File: config.mk
export PLATFORM = asap7
export DESIGN_NAME = mem_access_splitter
export DESIGN_NICKNAME = d
export VERILOG_FILES = /design/src/rtl/mem_access_splitter.sv
export SDC_FILE = /design/constraint.sdc
export NUM_CORES = 1
export LEC_CHECK = 0
export CAP_MARGIN = 20
export CORE_MARGIN = 1
export CORE_UTILIZATION = 35
export CORNER = BC
export DETAILED_ROUTE_END_ITERATION = 8
export DONT_BUFFER_PORTS = 1
export PLACE_DENSITY = 0.63
export SLEW_MARGIN = 20
export SYNTH_ARGS = -nofsm -noshare
export SYNTH_HDL_FRONTEND = slang
export SYNTH_SLANG_ARGS = --single-unit
File: constraint.sdc
# times in ps, capacitances in fF
create_clock -name clk_i -period 170 [get_ports clk_i]
set_input_delay 8.5 -clock clk_i [delete_from_list [all_inputs] [get_ports clk_i]]
set_output_delay 8.5 -clock clk_i [all_outputs]
set_load 3 [all_outputs]
File: src/rtl/mem_access_splitter.sv
// mem_access_splitter
//   Byte-addressed load/store sequencer in front of a word-wide, byte-masked
//   RAM port with one-cycle read latency. Little-endian, one request in flight.
//   Build option MISALIGNED_SPLIT_EN: when defined, accesses that cross a word
//   boundary are issued as two RAM accesses (ACC0 then ACC1) and the read data
//   is reassembled; when undefined, such accesses return rsp_err_o without
//   touching the RAM.
module mem_access_splitter #(
  parameter int ADDR_W = 10
) (
  input  logic              clk_i,
  input  logic              rst_ni,
  input  logic              req_valid_i,
  output logic              req_ready_o,
  input  logic              req_we_i,
  input  logic [ADDR_W+1:0] req_addr_i,
  input  logic [1:0]        req_size_i,
  input  logic              req_signed_i,
  input  logic [31:0]       req_wdata_i,
  output logic              rsp_valid_o,
  input  logic              rsp_ready_i,
  output logic [31:0]       rsp_rdata_o,
  output logic              rsp_err_o,
  output logic              mem_en_o,
  output logic [ADDR_W-1:0] mem_addr_o,
  output logic [3:0]        mem_wr_mask_o,
  output logic [31:0]       mem_wdata_o,
  input  logic [31:0]       mem_rdata_i
);

`ifdef MISALIGNED_SPLIT_EN
  typedef enum logic [2:0] {S_IDLE, S_ACC0, S_ACC1, S_FIN, S_RESP} state_e;
`else
  typedef enum logic [2:0] {S_IDLE, S_ACC0, S_FIN, S_RESP} state_e;
`endif

  state_e            state_q;

  // Registered outputs
  logic              req_ready_q;
  logic              rsp_valid_q;
  logic [31:0]       rsp_rdata_q;
  logic              rsp_err_q;
  logic              mem_en_q;
  logic [ADDR_W-1:0] mem_addr_q;
  logic [3:0]        mem_wr_mask_q;
  logic [31:0]       mem_wdata_q;

  // Request fields captured at the handshake
  logic              we_q;
  logic [1:0]        size_q;
  logic              signed_q;
  logic [1:0]        off_q;

  // Decode of the incoming request (only consumed in IDLE)
  logic [1:0]        in_off;
  logic [ADDR_W-1:0] in_w0;
  logic [3:0]        in_smask;
  logic [2:0]        in_bytes;
  logic              in_illegal;
  logic              in_cross;
  logic              in_err;

  assign in_off   = req_addr_i[1:0];
  assign in_w0    = req_addr_i[ADDR_W+1:2];
  assign in_cross = ({1'b0, in_off} + in_bytes) > 3'd4;

  // Size decode: byte-lane mask and byte count of the access
  always_comb begin
    in_smask   = 4'b0000;
    in_bytes   = 3'd0;
    in_illegal = 1'b0;
    case (req_size_i)
      2'd0:    begin in_smask = 4'b0001; in_bytes = 3'd1; end
      2'd1:    begin in_smask = 4'b0011; in_bytes = 3'd2; end
      2'd2:    begin in_smask = 4'b1111; in_bytes = 3'd4; end
      default: in_illegal = 1'b1;
    endcase
  end

`ifdef MISALIGNED_SPLIT_EN
  // Lane mask and data spread over two consecutive words
  logic [7:0]        in_m8;
  logic [63:0]       in_d64;
  logic [ADDR_W-1:0] in_w1;
  logic              cross_q;
  logic [ADDR_W-1:0] w1_q;
  logic [3:0]        mask_hi_q;
  logic [31:0]       wdata_hi_q;
  logic [31:0]       lo_q;
  logic [63:0]       rd_cat;

  assign in_m8  = {4'b0000, in_smask} << in_off;
  assign in_d64 = {32'b0, req_wdata_i} << {in_off, 3'b000};
  assign in_w1  = in_w0 + ADDR_W'(1);   // wraps at the top of the RAM
  assign in_err = in_illegal;
`else
  // Without splitting, a legal access always fits in one word
  logic [3:0]        in_m8;
  logic [31:0]       in_d64;

  assign in_m8  = in_smask << in_off;
  assign in_d64 = req_wdata_i << {in_off, 3'b000};
  assign in_err = in_illegal | in_cross;
`endif

  // Read-data alignment: pick the 32-bit window starting at the byte offset
  logic [31:0] rd_al;
  logic [31:0] rd_ext;

`ifdef MISALIGNED_SPLIT_EN
  assign rd_cat = cross_q ? {mem_rdata_i, lo_q} : {32'b0, mem_rdata_i};
  assign rd_al  = rd_cat[{1'b0, off_q, 3'b000} +: 32];
`else
  assign rd_al  = mem_rdata_i >> {off_q, 3'b000};
`endif

  // Truncate to the access size and sign- or zero-extend
  always_comb begin
    rd_ext = rd_al;
    case (size_q)
      2'd0:    rd_ext = {{24{signed_q & rd_al[7]}},  rd_al[7:0]};
      2'd1:    rd_ext = {{16{signed_q & rd_al[15]}}, rd_al[15:0]};
      default: rd_ext = rd_al;
    endcase
  end

  // Sequencer FSM with all outputs registered
  always_ff @(posedge clk_i or negedge rst_ni) begin
    if (!rst_ni) begin
      state_q       <= S_IDLE;
      req_ready_q   <= 1'b1;
      rsp_valid_q   <= 1'b0;
      rsp_rdata_q   <= 32'b0;
      rsp_err_q     <= 1'b0;
      mem_en_q      <= 1'b0;
      mem_addr_q    <= '0;
      mem_wr_mask_q <= 4'b0000;
      mem_wdata_q   <= 32'b0;
      we_q          <= 1'b0;
      size_q        <= 2'd0;
      signed_q      <= 1'b0;
      off_q         <= 2'd0;
`ifdef MISALIGNED_SPLIT_EN
      cross_q       <= 1'b0;
      w1_q          <= '0;
      mask_hi_q     <= 4'b0000;
      wdata_hi_q    <= 32'b0;
      lo_q          <= 32'b0;
`endif
    end else begin
      // RAM strobes last exactly one cycle unless an access state re-asserts them
      mem_en_q      <= 1'b0;
      mem_wr_mask_q <= 4'b0000;
      case (state_q)
        S_IDLE: begin
          if (req_valid_i) begin
            req_ready_q <= 1'b0;
            we_q        <= req_we_i;
            size_q      <= req_size_i;
            signed_q    <= req_signed_i;
            off_q       <= in_off;
`ifdef MISALIGNED_SPLIT_EN
            cross_q     <= in_cross;
            w1_q        <= in_w1;
            mask_hi_q   <= req_we_i ? in_m8[7:4] : 4'b0000;
            wdata_hi_q  <= in_d64[63:32];
`endif
            if (in_err) begin
              state_q     <= S_RESP;
              rsp_valid_q <= 1'b1;
              rsp_err_q   <= 1'b1;
              rsp_rdata_q <= 32'b0;
            end else begin
              state_q       <= S_ACC0;
              mem_en_q      <= 1'b1;
              mem_addr_q    <= in_w0;
              mem_wr_mask_q <= req_we_i ? in_m8[3:0] : 4'b0000;
              mem_wdata_q   <= in_d64[31:0];
            end
          end
        end
        S_ACC0: begin
`ifdef MISALIGNED_SPLIT_EN
          if (cross_q) begin
            state_q       <= S_ACC1;
            mem_en_q      <= 1'b1;
            mem_addr_q    <= w1_q;
            mem_wr_mask_q <= mask_hi_q;
            mem_wdata_q   <= wdata_hi_q;
          end else begin
            state_q <= S_FIN;
          end
`else
          state_q <= S_FIN;
`endif
        end
`ifdef MISALIGNED_SPLIT_EN
        S_ACC1: begin
          // First word's read data arrives now; the second arrives in FIN
          lo_q    <= mem_rdata_i;
          state_q <= S_FIN;
        end
`endif
        S_FIN: begin
          state_q     <= S_RESP;
          rsp_valid_q <= 1'b1;
          rsp_err_q   <= 1'b0;
          rsp_rdata_q <= we_q ? 32'b0 : rd_ext;
        end
        S_RESP: begin
          if (rsp_ready_i) begin
            state_q     <= S_IDLE;
            rsp_valid_q <= 1'b0;
            rsp_rdata_q <= 32'b0;
            rsp_err_q   <= 1'b0;
            req_ready_q <= 1'b1;
          end
        end
        default: begin
          state_q     <= S_IDLE;
          req_ready_q <= 1'b1;
          rsp_valid_q <= 1'b0;
        end
      endcase
    end
  end

  assign req_ready_o   = req_ready_q;
  assign rsp_valid_o   = rsp_valid_q;
  assign rsp_rdata_o   = rsp_rdata_q;
  assign rsp_err_o     = rsp_err_q;
  assign mem_en_o      = mem_en_q;
  assign mem_addr_o    = mem_addr_q;
  assign mem_wr_mask_o = mem_wr_mask_q;
  assign mem_wdata_o   = mem_wdata_q;

endmodule

File: asap7_excerpts/config.mk
# Excerpt of asap7/config.mk
# The design's config.mk overrides what is set with ?=.
export DONT_USE_CELLS          = *x1p*_ASAP7* *xp*_ASAP7*
export DONT_USE_CELLS          += SDF* ICG*
export IO_PLACER_H             ?= M4
export IO_PLACER_V             ?= M5
export PLACE_DENSITY ?= 0.60
export MIN_ROUTING_LAYER       ?= M2
export MIN_CLK_ROUTING_LAYER   ?= M4
export MAX_ROUTING_LAYER       ?= M7
File: asap7_excerpts/tech.lef
# Excerpt of asap7/lef/asap7_tech_1x_201209.lef
LAYER M1
  TYPE ROUTING ;
  DIRECTION VERTICAL ;
  PITCH 0.036 ;
  WIDTH 0.018 ;
END M1
LAYER M2
  TYPE ROUTING ;
  DIRECTION HORIZONTAL ;
  WIDTH 0.018 ;
  PITCH 0.045 0.036 ;
END M2
LAYER M3
  TYPE ROUTING ;
  DIRECTION VERTICAL ;
  PITCH 0.036 ;
  WIDTH 0.018 ;
END M3
LAYER M4
  TYPE ROUTING ;
  DIRECTION HORIZONTAL ;
  PITCH 0.048 ;
  WIDTH 0.024 ;
END M4
LAYER M5
  TYPE ROUTING ;
  DIRECTION VERTICAL ;
  PITCH 0.048 ;
  WIDTH 0.024 ;
END M5
LAYER M6
  TYPE ROUTING ;
  DIRECTION HORIZONTAL ;
  PITCH 0.064 ;
  WIDTH 0.032 ;
END M6
LAYER M7
  TYPE ROUTING ;
  DIRECTION VERTICAL ;
  PITCH 0.064 ;
  WIDTH 0.032 ;
  TYPE ROUTING ;
  DIRECTION VERTICAL ;
END M7
# Excerpt of asap7/lef/asap7sc7p5t_28_R_1x_220121a.lef
SITE asap7sc7p5t
  CLASS CORE ;
  SIZE 0.054 BY 0.270 ;
END asap7sc7p5t
File: asap7_excerpts/setRC.tcl
# Excerpt of asap7/setRC.tcl
# Resistance in kohm and capacitance in fF, per um of wire. Final timing uses extracted values instead.
set_layer_rc -layer M2 -resistance 4.62311E-02 -capacitance 1.84542E-01
set_layer_rc -layer M3 -resistance 3.63251E-02 -capacitance 1.53955E-01
set_layer_rc -layer M4 -resistance 2.03083E-02 -capacitance 1.89434E-01
set_layer_rc -layer M5 -resistance 1.93005E-02 -capacitance 1.71593E-01
set_layer_rc -layer M6 -resistance 1.18619E-02 -capacitance 1.76146E-01
set_layer_rc -layer M7 -resistance 1.25311E-02 -capacitance 1.47030E-01
set_wire_rc -signal -resistance 3.23151E-02 -capacitance 1.73323E-01
set_wire_rc -clock -resistance 5.13971E-02 -capacitance 1.44549E-01
File: asap7_excerpts/cells.lib
/* Parts of the Liberty data used for synthesis and timing (excerpt, values as in the source).
   Cells: for some kinds of gate, the type with the most total area after synthesis of run 1. Some
   cells of the worst setup path after layout of run 1 are included. Some of that path's arcs have
   their delay table, with only the index points near the path's slews and loads. Where several
   tables fit an arc's edges, the slowest sets its delay; tables that set no delay on this path are
   left out. The other tables are samples, cut to their first index points. Units and nominal
   conditions, the same in each file, are given once. Everything else is left out. */
/* asap7/lib/NLDM/asap7sc7p5t_AO_RVT_FF_nldm_211120.lib.gz */
library (asap7sc7p5t_AO_RVT_FF_nldm_211120) {
  delay_model : table_lookup;
  capacitive_load_unit (1,ff);
  leakage_power_unit : "1pW";
  time_unit : "1ps";
  voltage_unit : "1V";
  input_threshold_pct_fall : 50;
  input_threshold_pct_rise : 50;
  nom_temperature : 0;
  nom_voltage : 0.77;
  output_threshold_pct_fall : 50;
  output_threshold_pct_rise : 50;
  slew_lower_threshold_pct_fall : 10;
  slew_lower_threshold_pct_rise : 10;
  slew_upper_threshold_pct_fall : 90;
  slew_upper_threshold_pct_rise : 90;
  operating_conditions (PVT_0P77V_0C) {
    process : 1;
    temperature : 0;
    voltage : 0.77;
  }
  cell (AO21x1_ASAP7_75t_R) {
    area : 0.08748;
    leakage_power () {
      value : 82.0151;
    }
    pin (Y) {
      direction : output;
      function : "(A1 * A2) + (B)";
      max_capacitance : 46.08;
    }
    pin (A1) {
      direction : input;
      capacitance : 0.620008;
    }
    pin (A2) {
      direction : input;
      capacitance : 0.634173;
    }
    pin (B) {
      direction : input;
      capacitance : 0.634463;
    }
  }
}
/* asap7/lib/NLDM/asap7sc7p5t_INVBUF_RVT_FF_nldm_220122.lib.gz */
library (asap7sc7p5t_INVBUF_RVT_FF_nldm_211120) {
  lu_table_template (delay_template_7x7_x1) {
    variable_1 : input_net_transition;
    variable_2 : total_output_net_capacitance;
  }
  cell (BUFx6f_ASAP7_75t_R) {
    area : 0.1458;
    pin (Y) {
      direction : output;
      function : "A";
      max_capacitance : 184.32;
      timing () {
        related_pin : "A";
        timing_sense : positive_unate;
        timing_type : combinational;
        cell_fall (delay_template_7x7_x1) {
          index_1 ("20, 40");
          index_2 ("5.76, 11.52");
          values ( \
            "18.0847, 20.795", \
            "22.59, 25.426" \
          );
        }
      }
    }
    pin (A) {
      direction : input;
      capacitance : 1.33316;
    }
  }
  cell (INVx1_ASAP7_75t_R) {
    area : 0.04374;
    leakage_power () {
      value : 32.6162;
    }
    pin (Y) {
      direction : output;
      function : "!A";
      max_capacitance : 46.08;
    }
    pin (A) {
      direction : input;
      capacitance : 0.683716;
    }
  }
}
/* asap7/lib/NLDM/asap7sc7p5t_OA_RVT_FF_nldm_211120.lib.gz */
library (asap7sc7p5t_OA_RVT_FF_nldm_211120) {
  lu_table_template (delay_template_7x7_x1) {
    variable_1 : input_net_transition;
    variable_2 : total_output_net_capacitance;
  }
  cell (OA211x2_ASAP7_75t_R) {
    area : 0.11664;
    pin (Y) {
      direction : output;
      function : "(A1 * B * C) + (A2 * B * C)";
      max_capacitance : 92.16;
      timing () {
        related_pin : "B";
        timing_sense : positive_unate;
        timing_type : combinational;
        when : "(A1 * A2 * C)";
        cell_fall (delay_template_7x7_x1) {
          index_1 ("5, 10");
          index_2 ("1.44, 2.88");
          values ( \
            "25.5709, 28.4498", \
            "27.1545, 30.0301" \
          );
        }
      }
    }
    pin (A1) {
      direction : input;
      capacitance : 0.541166;
    }
    pin (A2) {
      direction : input;
      capacitance : 0.570419;
    }
    pin (B) {
      direction : input;
      capacitance : 0.437017;
    }
    pin (C) {
      direction : input;
      capacitance : 0.447261;
    }
  }
  cell (OA21x2_ASAP7_75t_R) {
    area : 0.10206;
    leakage_power () {
      value : 118.393;
    }
    pin (Y) {
      direction : output;
      function : "(A1 * B) + (A2 * B)";
      max_capacitance : 92.16;
    }
    pin (A1) {
      direction : input;
      capacitance : 0.618357;
    }
    pin (A2) {
      direction : input;
      capacitance : 0.64849;
    }
    pin (B) {
      direction : input;
      capacitance : 0.636321;
    }
  }
}
/* asap7/lib/NLDM/asap7sc7p5t_SIMPLE_RVT_FF_nldm_211120.lib.gz */
library (asap7sc7p5t_SIMPLE_RVT_FF_nldm_250407) {
  lu_table_template (delay_template_7x7) {
    variable_1 : input_net_transition;
    variable_2 : total_output_net_capacitance;
  }
  cell (AND2x2_ASAP7_75t_R) {
    area : 0.08748;
    cell_leakage_power : 91.3895;
    leakage_power () {
      value : 91.3895;
    }
    pin (Y) {
      direction : output;
      function : "(A * B)";
      max_capacitance : 92.16;
    }
    pin (A) {
      direction : input;
      capacitance : 0.565527;
    }
    pin (B) {
      direction : input;
      capacitance : 0.577011;
    }
  }
  cell (OR5x1_ASAP7_75t_R) {
    area : 0.11664;
    pin (Y) {
      direction : output;
      function : "(A) + (B) + (C) + (D) + (E)";
      max_capacitance : 46.08;
      timing () {
        related_pin : "D";
        timing_sense : positive_unate;
        timing_type : combinational;
        cell_fall (delay_template_7x7) {
          index_1 ("5, 10, 20, 40");
          index_2 ("0.72, 1.44, 2.88");
          values ( \
            "31.0154, 34.1902, 39.3472", \
            "31.9488, 35.1254, 40.2692", \
            "33.6021, 36.7786, 41.9195", \
            "36.3921, 39.5975, 44.7668" \
          );
        }
      }
    }
    pin (A) {
      direction : input;
      capacitance : 0.56734;
    }
    pin (B) {
      direction : input;
      capacitance : 0.522478;
    }
    pin (C) {
      direction : input;
      capacitance : 0.520474;
    }
    pin (D) {
      direction : input;
      capacitance : 0.52088;
    }
    pin (E) {
      direction : input;
      capacitance : 0.561649;
    }
  }
}
/* asap7/lib/NLDM/asap7sc7p5t_SEQ_RVT_FF_nldm_220123.lib */
library (asap7sc7p5t_SEQ_RVT_FF_nldm_220123) {
  lu_table_template (delay_template_7x7) {
    variable_1 : input_net_transition;
    variable_2 : total_output_net_capacitance;
  }
  power_lut_template (passive_power_template_7x1) {
    variable_1 : input_transition_time;
  }
  cell (DFFASRHQNx1_ASAP7_75t_R) {
    area : 0.37908;
    leakage_power () {
      value : 190.671;
    }
    pin (QN) {
      direction : output;
      function : "IQN";
      max_capacitance : 46.08;
      timing () {
        related_pin : "CLK";
        timing_sense : non_unate;
        timing_type : rising_edge;
        cell_rise (delay_template_7x7) {
          index_1 ("5, 10, 20");
          index_2 ("0.72, 1.44, 2.88");
          values ( \
            "36.9439, 40.4758, 46.3054", \
            "38.459, 42.001, 47.8334", \
            "41.1668, 44.7092, 50.5411" \
          );
        }
      }
    }
    pin (CLK) {
      direction : input;
      capacitance : 0.503152;
      internal_power () {
        when : "(!D * !RESETN * !SETN * !QN)";
        rise_power (passive_power_template_7x1) {
          index_1 ("5, 10, 20");
          values ( \
            "0.3345, 0.32966, 0.324972" \
          );
        }
      }
    }
    pin (D) {
      direction : input;
      capacitance : 0.623429;
    }
    pin (RESETN) {
      direction : input;
      capacitance : 0.802909;
    }
    pin (SETN) {
      direction : input;
      capacitance : 1.16446;
    }
    ff (IQN,IQNN) {
      clear : "!SETN";
      clocked_on : "CLK";
      next_state : "!D";
      preset : "!RESETN";
    }
  }
}
# ---- Cells and area after synthesis of run 1, for the excerpt's cell types
# lib_cell count total_area_um2
set synth_cell_usage {}
lappend synth_cell_usage {DFFASRHQNx1 90 34.117}
lappend synth_cell_usage {AO21x1 96 8.398}
lappend synth_cell_usage {AND2x2 70 6.124}
lappend synth_cell_usage {INVx1 101 4.418}
lappend synth_cell_usage {OA21x2 33 3.368}
lappend synth_cell_usage {OA211x2 17 1.983}
lappend synth_cell_usage {BUFx6f 9 1.312}
lappend synth_cell_usage {OR5x1 1 0.117}
lappend synth_cell_usage {{other types (21)} 139 14.274}
lappend synth_cell_usage {{all cells} 556 74.110}

# ---- Cell delays on the worst setup path of the routed design of run 1
# Loads are pin plus wire capacitance. Wire resistance can move a delay away from a plain table lookup.
dict set report layout_path_start {
  path_kind {reg2reg}
  launch_clk_at_ps 47.9
}
# lib_cell pins edge_in_out input_wire_delay_ps in_slew_ps load_fF cell_delay_ps
set layout_path_arcs {}
lappend layout_path_arcs {DFFASRHQNx1 CLK->QN rise->rise 0.0 19.1 1.43 44.4}
lappend layout_path_arcs {BUFx6f A->Y rise->rise 0.1 18.2 8.67 17.7}
lappend layout_path_arcs {NAND2x1 A->Y rise->fall 0.8 13.0 0.74 6.9}
lappend layout_path_arcs {OA211x2 B->Y fall->fall 0.1 7.0 1.47 26.2}
lappend layout_path_arcs {OR5x1 D->Y fall->fall 0.1 11.3 2.33 38.4}
lappend layout_path_arcs {BUFx6f A->Y fall->fall 0.2 20.5 9.40 19.5}
lappend layout_path_arcs {AOI21x1 A1->Y fall->rise 0.7 12.7 0.78 8.6}
lappend layout_path_arcs {AO21x2 B->Y rise->rise 0.1 14.3 0.71 13.4}
dict set report layout_path_end {
  arrival_time_ps 225.1
  required_ps 206.4
  setup_slack_ps -18.7
}

==> results of run 1 <==
[cells by family (layout without fill, tap and decap cells)]
family,Yosys count,in the layout,synth area share
compound gates,201,202,0.282
buf+inv,140,367,0.108
simple gates,124,124,0.149
flops,90,90,0.460
other cells,1,90,0.000590
[timing repair]
| item | 4_1_cts | 5_1_grt |
|---|---|---|
| hold buffers | 158 | 39 |
| endpoints found under the hold margin | 180 | 30 |
| endpoints found under the setup margin | 77 | 80 |
| pin swaps | 6 | 11 |
| cloned | 6 | 0 |
| setup buffers | 10 | 2 |
[worst min-delay path, delay by kind of cell]
kind            cells  cell delay (ps)
buf+inv             2               29
simple gates        1               14
compound gates      1               12
[per-stage QoR]
stage	hold slack, ps	setup TNS (ps)	util	worst slack, ps
floorplan	-17.3	-323	-	-9.72
global placement	-2.09	-707	0.392	-13.2
detailed placement	-3.00	-828	0.392	-16.0
CTS	-22.8	-926	0.472	-18.0
global route	0.115	-1433	0.488	-23.1
finish	1.25	-984	0.488	-18.7
[layout by cell type (no fill, tap or decap), types with 8 or more instances in the layout]
cell,count
AO221x1_ASAP7_75t_R,25
BUFx2_ASAP7_75t_R,198
AND2x4_ASAP7_75t_R,8
AND2x2_ASAP7_75t_R,63
TIEHIx1_ASAP7_75t_R,90
AND3x1_ASAP7_75t_R,11
OA211x2_ASAP7_75t_R,17
BUFx6f_ASAP7_75t_R,18
OR3x1_ASAP7_75t_R,10
DFFASRHQNx1_ASAP7_75t_R,90
AO21x2_ASAP7_75t_R,8
NAND2x1_ASAP7_75t_R,10
OR2x2_ASAP7_75t_R,11
OA21x2_ASAP7_75t_R,34
BUFx4_ASAP7_75t_R,9
BUFx3_ASAP7_75t_R,27
AO21x1_ASAP7_75t_R,96
AOI21x1_ASAP7_75t_R,16
INVx1_ASAP7_75t_R,100
[synthesized netlist by cell type]
cell type	count
BUFx4f_ASAP7_75t_R	1
AOI21x1_ASAP7_75t_R	16
NAND2x1_ASAP7_75t_R	11
AO221x1_ASAP7_75t_R	25
OAI22x1_ASAP7_75t_R	1
AND4x1_ASAP7_75t_R	2
AND4x2_ASAP7_75t_R	1
OA21x2_ASAP7_75t_R	33
OA211x2_ASAP7_75t_R	17
INVx2_ASAP7_75t_R	3
TIEHIx1_ASAP7_75t_R	1
OR5x1_ASAP7_75t_R	1
AO21x2_ASAP7_75t_R	8
AO22x2_ASAP7_75t_R	1
AND2x4_ASAP7_75t_R	1
BUFx2_ASAP7_75t_R	19
AOI22x1_ASAP7_75t_R	1
OAI21x1_ASAP7_75t_R	3
OR3x1_ASAP7_75t_R	10
BUFx6f_ASAP7_75t_R	9
AND2x2_ASAP7_75t_R	70
NOR2x1_ASAP7_75t_R	3
NOR3x1_ASAP7_75t_R	1
INVx1_ASAP7_75t_R	101
OR2x2_ASAP7_75t_R	11
DFFASRHQNx1_ASAP7_75t_R	90
AND3x1_ASAP7_75t_R	13
BUFx3_ASAP7_75t_R	7
AO21x1_ASAP7_75t_R	96
[routing by layer]
layer	share of wire	GRT usage
M7	0	0
M6	0.00046	0
M5	0.043	0.0274
M4	0.16	0.0485
M3	0.49	0.186
M2	0.32	0.189
[power by group through the flow]
stage / registers (uW) / logic [uW] / clock network, uW
2_1_floorplan: 1400 / 1950 / 0
3_3_place_gp: 1430 / 2160 / 0
3_5_place_dp: 1430 / 2180 / 0
4_1_cts: 1400 / 2500 / 555
5_1_grt: 1410 / 2650 / 576
6_report: 1400 / 2550 / 550
[layout make-up]
cell class	instances	area [sq um]	area share
timing repair buffer	247	20.5	0.203
tie	90	3.94	0.0390
clock inverter	2	0.190	0.00188
sequential	90	34.1	0.338
tap	106	3.09	0.0306
multi-input combinational	326	32.7	0.324
clock buffer	14	1.76	0.0175
inverter	104	4.65	0.0460
[flip-flops by register name (all words and copies together) (netlist names)]
register	cells
mem_wdata_o	32
rsp_rdata_o	32
mem_addr_o	10
mem_wr_mask_o	4
off_q	2
size_q	2
state_q	2
mem_en_o	1
req_ready_o	1
rsp_err_o	1
rsp_valid_o	1
signed_q	1
we_q	1
[worst min path at each step]
| stage | slack, ps | to |
|---|---|---|
| 6_report | 1 | we_q |
| 3_3_place_gp | -2 | rsp_rdata_o[6] |
| 5_1_grt | 0.1 | we_q |
| 3_5_place_dp | -3 | rsp_rdata_o[11] |
| 2_1_floorplan | -17 | req_ready_o |
| 4_1_cts | -23 | rsp_rdata_o[25] |
==> reports/qor.txt, run 1 <==
status: finished, violations left
violations in the final reports: setup timing
clock tree root buffer cell: BUFx4_ASAP7_75t_R
sw frac: 0.392
Period minus WS final: 189 ps
Worst Setup Path Type: flop to flop
Detailed Route Iter0 Violations: 170
tightest slew margin relative to the limit: 0.475
via count of the first global-routing pass: 5947
Data required, critical path: 206 ps
internal power: 2740 uW
count of final max-slew check failures: 0
fraction of power consumed by the clock network: 0.122
Gate power share: 0.567
CTS tree: done
Slew @ Worst Pin: 168 ps
area delta synth->final: 36.3%
number of cells traversed by the worst hold path: 4
post-detail-place hpwl: 1.41 mm
Tightest Hold Check Type: primary input to flop
TritonCTS Buffers: 9
highest fanout seen on the critical path: 9
global-route wire length before repair: 3.20 mm
number of hold-slack violations in the final timing report: 0
routability-driven placement congestion ratio: 0.585
number of placed cells counting well taps: 748
Worst R2R End: rsp_rdata_o[10]
detailed-route vias per instance: 6.69
arrival time worst endpoint: 225 ps
clock latency on the worst-skew pair: 49 ps
Post-Synthesis Mean Instance Area: 0.133 sq um
beginning of the worst hold path: req_valid_i
overall via count from detail_route: 6551
CTS sink cnt: 90
Final WS setup: -18.7 ps
CP dominant cell by count: BUFx6f_ASAP7_75t_R
Max Fclk: 5300 MHz
Syn. warnings: 1
critical path depth in cells: 7
Routed wire per std cell: 2.24 um
crit path from: off_q[0]
number of flip-flops and latches in the synthesized netlist: 90
I/O pin count: 166
launching element type of the critical path: flop
filler cell count: 983
number of buffer cells added on primary ports: 0
remaining global-route overflow: 0
remaining routing DRC violations: 0
Chip Height: 16.6 um
final setup violation count: 78
Final ANT Viol Nets: 0
total M4 wirelength after detailed routing: 340 um
top cells by area in the synthesized netlist: DFFASRHQNx1_ASAP7_75t_R, AO21x1_ASAP7_75t_R, AND2x2_ASAP7_75t_R
cell type of the slowest stage on the worst timing path: DFFASRHQNx1_ASAP7_75t_R
peak supply drop: 11.1 mV
share of the clock period used by the worst path: 1.11
initial cell density of the core: 0.358
GRT Resource Usage Total: 0.0921
die outline width: 16.6 um
count of inserted antenna diode cells: 0
termination of the worst setup path: rsp_rdata_o[10]
Yosys cell types: 29
Worst R2R Setup Slack: -19 ps
net total in the final layout: 952
sequential element share of the synthesized area: 0.460
post-route M2 wirelength: 691 um
cell chain of the critical path: BUFx6f, NAND2x1, OA211x2, OR5x1, BUFx6f, AOI21x1, AO21x2
Core ar.: 207 sq um
Crit path largest cell delay: 44 ps
leakage component of the power: 0.0530 uW
switching power of the nets: 1760 uW
Worst setup EP type: flop
worst-case clock buffer depth: 2
H-tree depth reported by CTS: 3
post-synth top area cell: DFFASRHQNx1_ASAP7_75t_R
cell area after placement: 81.2 sq um
largest net degree at the start of global routing: 90
Worst path top cell family by delay: compound AO/OA/AOI/OAI gates
post-CTS clock slew at the launch and capture registers of the worst setup and hold paths: 21 ps
Initial DRT Pass Iterations: 4
Worst Reg2Reg Path Length in Cells: 7
origin of the critical flop-to-flop path: off_q[0]
share of layout cells above drive strength 1: 0.473
power per standard cell area: 44600 mW/mm^2
total power consumption of the routed design: 4500 uW
total wirelength of the detailed-routed design: 2.19 mm
area of the die: 274 sq um
Clock Skews: 3.07 ps
sequential power share: 0.311
routed wire length on M3: 1.06 mm
share of Yosys cell area claimed by the top area cell type: 0.460
RSZ-0062 raised after global routing: yes
Finished Cell Area: 101 sq um
total number of placement rows: 53
Gate Count Post-Synth: 556
post-synth design cell area: 74.1 sq um
maximum capacitance violations: 0
Buffers & Inverters on Critical Path: 2
post-layout instance count excluding filler cells: 979
Note: power is estimated with default switching activity, not from simulation.
==> run 2: changes to the inputs <==
--- a/config.mk
+++ b/config.mk
@@ -7,11 +7,11 @@
 export LEC_CHECK = 0
 export CAP_MARGIN = 20
 export CORE_MARGIN = 1
-export CORE_UTILIZATION = 35
+export CORE_UTILIZATION = 50
 export CORNER = BC
 export DETAILED_ROUTE_END_ITERATION = 8
 export DONT_BUFFER_PORTS = 1
-export PLACE_DENSITY = 0.63
+export PLACE_DENSITY = 0.8
 export SLEW_MARGIN = 20
 export SYNTH_ARGS = -nofsm -noshare
 export SYNTH_HDL_FRONTEND = slang
==> reports/qor.txt, run 2 (synthesis results as in run 1) <==
Initial DRT Pass Iterations: 4
Worst path top cell family by delay: compound AO/OA/AOI/OAI gates
Detailed Route Iter0 Violations: 186
most common cell after layout, fill and taps aside: BUFx2_ASAP7_75t_R
number of placed cells counting well taps: 728
Core ar.: 144 sq um
total wirelength of the detailed-routed design: 2.09 mm
clock tree root buffer cell: BUFx4_ASAP7_75t_R
Final ANT Viol Nets: 0
arrival time worst endpoint: 224 ps
Routed wire per std cell: 2.18 um
most frequent cells in the layout: BUFx2_ASAP7_75t_R, INVx1_ASAP7_75t_R, AO21x1_ASAP7_75t_R
RSZ-0062 raised after global routing: yes
violations in the final reports: setup timing
post-route M2 wirelength: 568 um
Slew @ Worst Pin: 157 ps
remaining routing DRC violations: 0
GRT Resource Usage Total: 0.122
detailed-route vias per instance: 6.90
number of hold-slack violations in the final timing report: 0
area delta synth->final: 33.9%
cell chain of the critical path: BUFx6f, NAND2x2, OA211x2, OR5x1, BUFx6f, AOI21x1, AO21x2
via count of the first global-routing pass: 6009
routed wire length on M3: 1.04 mm
global-route wire length before repair: 3.05 mm
highest fanout seen on the critical path: 8
area of the die: 201 sq um
launching element type of the critical path: flop
count of final max-slew check failures: 0
post-detail-place hpwl: 1.29 mm
maximum capacitance violations: 0
TritonCTS Buffers: 9
worst-case clock buffer depth: 2
total M4 wirelength after detailed routing: 349 um
Worst Setup Path Type: flop to flop
Worst R2R Setup Slack: -17 ps
Max Fclk: 5340 MHz
initial cell density of the core: 0.516
final setup violation count: 78
I/O pin count: 166
CTS tree: done
CTS sink cnt: 90
share of layout cells above drive strength 1: 0.472
CP dominant cell by count: BUFx6f_ASAP7_75t_R
filler cell count: 620
die outline width: 14.2 um
tightest slew margin relative to the limit: 0.509
number of buffer cells added on primary ports: 0
Buffers & Inverters on Critical Path: 2
post-CTS clock slew at the launch and capture registers of the worst setup and hold paths: 21 ps
count of inserted antenna diode cells: 0
net total in the final layout: 948
Chip Height: 14.2 um
Worst setup EP type: flop
cell type of the slowest stage on the worst timing path: DFFASRHQNx1_ASAP7_75t_R
routability-driven placement congestion ratio: 0.598
Crit path largest cell delay: 44 ps
Clock Skews: 2.84 ps
Final WS setup: -17.3 ps
H-tree depth reported by CTS: 3
status: finished, violations left
remaining global-route overflow: 0
Tightest Hold Check Type: primary input to flop
largest net degree at the start of global routing: 91
Data required, critical path: 207 ps
power per standard cell area: 43900 mW/mm^2
clock latency on the worst-skew pair: 49 ps
share of the clock period used by the worst path: 1.10
overall via count from detail_route: 6608
peak supply drop: 10.1 mV
leakage component of the power: 0.0515 uW
total number of placement rows: 44
Period minus WS final: 187 ps
post-layout utilization of the core: 0.690
post-layout instance count excluding filler cells: 957
[run 2: changes by cell type in the layout (fill, tap and decap cells not counted), sizes merged]
cell  change
BUF       -5
INV       +1
[run 2: tightest hold or removal path: cells and delay by family]
kind / cells / cell delay, ps
AOI/OAI and AO/OA: 3 / 46
buffers and inverters: 1 / 10
[run 2: final cells by class]
class | instances | area [sq um] | area share
inverter | 104 | 4.65 | 0.0469
sequential | 90 | 34.1 | 0.344
tap | 88 | 2.57 | 0.0259
clock inverter | 3 | 0.248 | 0.00250
timing repair buffer | 243 | 19.9 | 0.200
tie | 90 | 3.94 | 0.0397
multi-input combinational | 326 | 32.3 | 0.325
clock buffer | 13 | 1.53 | 0.0154
[run 2: path summary, 6_finish.rpt]
check,end,cells past startpoint,startpoint
hold / removal,mem_wdata_o[17],4,req_wdata_i[17]
max in group asynchronous,rsp_rdata_o[5],5,rst_ni
hold reg to reg,rsp_valid_o,1,rsp_valid_o
setup / recovery,rsp_rdata_o[14],7,off_q[0]
min in group asynchronous,state_q[1],5,rst_ni
setup reg to reg,rsp_rdata_o[14],7,off_q[0]
[run 2: metal layers]
metal	up-vias	share of wire	global-route usage
M3	681	0.50	0.259
M2	3427	0.27	0.241
M6	0	0	0
M1	2362	-	-
M7	-	0	0
M5	0	0.059	0.0389
M4	138	0.17	0.0584
[run 2: timing repair]
action	in CTS	in global routing
gates cloned	9	0
hold buffers	153	47
setup buffers	3	1
hold endpoints to repair	179	36
pin swaps	18	10
endpoints found under the setup margin	77	78
[run 2: per-stage QoR]
| stage | instance area [sq um] | setup TNS [ps] | hold WS (ps) | total power [uW] | worst slack (ps) |
|---|---|---|---|---|---|
| floorplan | 78.2 | -323 | -17.3 | 3350 | -9.72 |
| global placement | 80.7 | -367 | -0.541 | 3560 | -12.8 |
| detailed placement | 80.7 | -488 | -0.910 | 3600 | -16.0 |
| CTS | 95.4 | -682 | -23.7 | 4280 | -15.9 |
| global route | 99.2 | -1028 | 0.273 | 4480 | -19.2 |
| finish | 99.2 | -809 | 1.64 | 4350 | -17.3 |
[run 2: report_power, final]
part / switching (uW) / internal (uW)
registers: 138 / 1260
logic: 1330 / 1120
clock network: 279 / 231
==> run 3: changes to the inputs <==
--- a/config.mk
+++ b/config.mk
@@ -9,9 +9,11 @@
 export CORE_MARGIN = 1
 export CORE_UTILIZATION = 50
 export CORNER = BC
+export CTS_BUF_LIST = BUFx4_ASAP7_75t_R BUFx8_ASAP7_75t_R BUFx16f_ASAP7_75t_R
 export DETAILED_ROUTE_END_ITERATION = 8
 export DONT_BUFFER_PORTS = 1
 export PLACE_DENSITY = 0.8
+export SKIP_CTS_REPAIR_TIMING = 1
 export SLEW_MARGIN = 20
 export SYNTH_ARGS = -nofsm -noshare
 export SYNTH_HDL_FRONTEND = slang
==> reports/qor.txt, run 3 (synthesis results as in run 1) <==
net total in the final layout: 897
peak supply drop: 9.82 mV
final setup violation count: 77
number of placed cells counting well taps: 728
total wirelength of the detailed-routed design: 1.95 mm
Routed wire per std cell: 2.15 um
Tightest Hold Check Type: primary input to flop
number of buffer cells added on primary ports: 0
GRT Resource Usage Total: 0.102
H-tree depth reported by CTS: 3
arrival time worst endpoint: 226 ps
Worst R2R End: mem_wdata_o[17]
termination of the worst setup path: mem_wdata_o[17]
largest net degree at the start of global routing: 91
Worst setup EP type: flop
RSZ-0062 raised after global routing: yes
sw frac: 0.407
I/O pin count: 166
Final Hold Slack: -18.8 ps
number of hold-slack violations in the final timing report: 24
area of the die: 201 sq um
Clock Skews: 3.02 ps
CTS tree: done
detailed-route vias per instance: 6.96
worst-case clock buffer depth: 2
leakage component of the power: 0.0485 uW
Core ar.: 144 sq um
clock latency on the worst-skew pair: 49 ps
highest fanout seen on the critical path: 24
post-detail-place hpwl: 1.29 mm
share of layout cells above drive strength 1: 0.438
violations in the final reports: hold timing, setup timing
Data required, critical path: 207 ps
Worst Reg2Reg Path Length in Cells: 6
overall via count from detail_route: 6302
post-CTS clock slew at the launch and capture registers of the worst setup and hold paths: 20 ps
Final WS setup: -19.0 ps
Max Fclk: 5290 MHz
filler cell count: 699
Period minus WS final: 189 ps
post-layout utilization of the core: 0.661
count of inserted antenna diode cells: 0
Initial DRT Pass Iterations: 4
via count of the first global-routing pass: 5037
Worst Setup Path Type: flop to flop
most common cell after layout, fill and taps aside: BUFx2_ASAP7_75t_R
Detailed Route Iter0 Violations: 195
initial cell density of the core: 0.516
pre-CTS worst setup slack: -16.0 ps
sequential power share: 0.331
fraction of power consumed by the clock network: 0.105
routability-driven placement congestion ratio: 0.598
origin of the critical flop-to-flop path: state_q[1]
global-route wire length before repair: 2.54 mm
TritonCTS Buffers: 9
CTS sink cnt: 90
switching power of the nets: 1720 uW
crit path from: state_q[1]
most frequent cells in the layout: BUFx2_ASAP7_75t_R, INVx1_ASAP7_75t_R, AO21x1_ASAP7_75t_R
Slew @ Worst Pin: 150 ps
area delta synth->final: 28.1%
Final ANT Viol Nets: 0
clock tree root buffer cell: BUFx4_ASAP7_75t_R
status: finished, violations left
remaining global-route overflow: 0
Chip Height: 14.2 um
launching element type of the critical path: flop
remaining routing DRC violations: 0
total number of placement rows: 44
Worst R2R Setup Slack: -19 ps
total power consumption of the routed design: 4230 uW
Gate power share: 0.563
tightest slew margin relative to the limit: 0.530
die outline width: 14.2 um
power per standard cell area: 44600 mW/mm^2
count of final max-slew check failures: 0
internal power: 2510 uW
share of the clock period used by the worst path: 1.11
maximum capacitance violations: 0
post-layout instance count excluding filler cells: 906
run 3: worst min-delay path by stage:
stage                     end           start  depth (start not counted)
3_3_place_gp   rsp_rdata_o[2]          rst_ni                          0
6_report        mem_addr_o[8]  req_addr_i[10]                          3
2_1_floorplan     req_ready_o          rst_ni                          0
5_1_grt         mem_addr_o[8]  req_addr_i[10]                          3
4_1_cts           rsp_valid_o          rst_ni                          0
3_5_place_dp      req_ready_o          rst_ni                          0
run 3: metrics by stage:
stage / setup TNS (ps) / instance area (sq um)
3_3_place_gp: -367 / 80.7
5_1_grt: -1317 / 94.9
3_5_place_dp: -488 / 80.7
4_1_cts: -725 / 82.1
6_report: -1115 / 94.9
2_1_floorplan: -323 / 78.2
run 3: power by group through the flow:
stage	Clock [uW]	Combinational [uW]	Sequential [uW]
after global placement	0	2150	1420
after floorplan	0	1950	1400
after CTS	446	2180	1400
after global routing	471	2470	1410
after detailed placement	0	2170	1420
final	446	2380	1400
run 3: worst max-delay path, stage by stage, from the launching register on:
cell                     delay, ps
DFFASRHQNx1_ASAP7_75t_R         55
NAND2x2_ASAP7_75t_R             15
OR2x2_ASAP7_75t_R               17
AO21x2_ASAP7_75t_R              24
BUFx6f_ASAP7_75t_R              22
AO221x1_ASAP7_75t_R             20
OA21x2_ASAP7_75t_R              16
run 3: cell type report:
| cell class | instances | area, sq um | area share |
|---|---|---|---|
| Inverter | 104 | 4.64 | 0.0488 |
| Tie cell | 90 | 3.94 | 0.0415 |
| Clock buffer | 11 | 1.12 | 0.0118 |
| Sequential cell | 90 | 34.1 | 0.359 |
| Multi-Input combinational cell | 326 | 32.3 | 0.340 |
| Clock inverter | 5 | 0.365 | 0.00384 |
| Tap cell | 88 | 2.57 | 0.0270 |
| Timing Repair Buffer | 192 | 15.9 | 0.167 |
run 3: metal layers:
metal	share of wire	GRT usage	vias up	routed length (um)
M1	-	-	2260	-
M2	0.28	0.199	3288	556
M3	0.48	0.202	631	941
M4	0.17	0.0675	121	332
M5	0.061	0.0353	2	120
M6	0.00051	0	0	1
M7	0	0	-	0
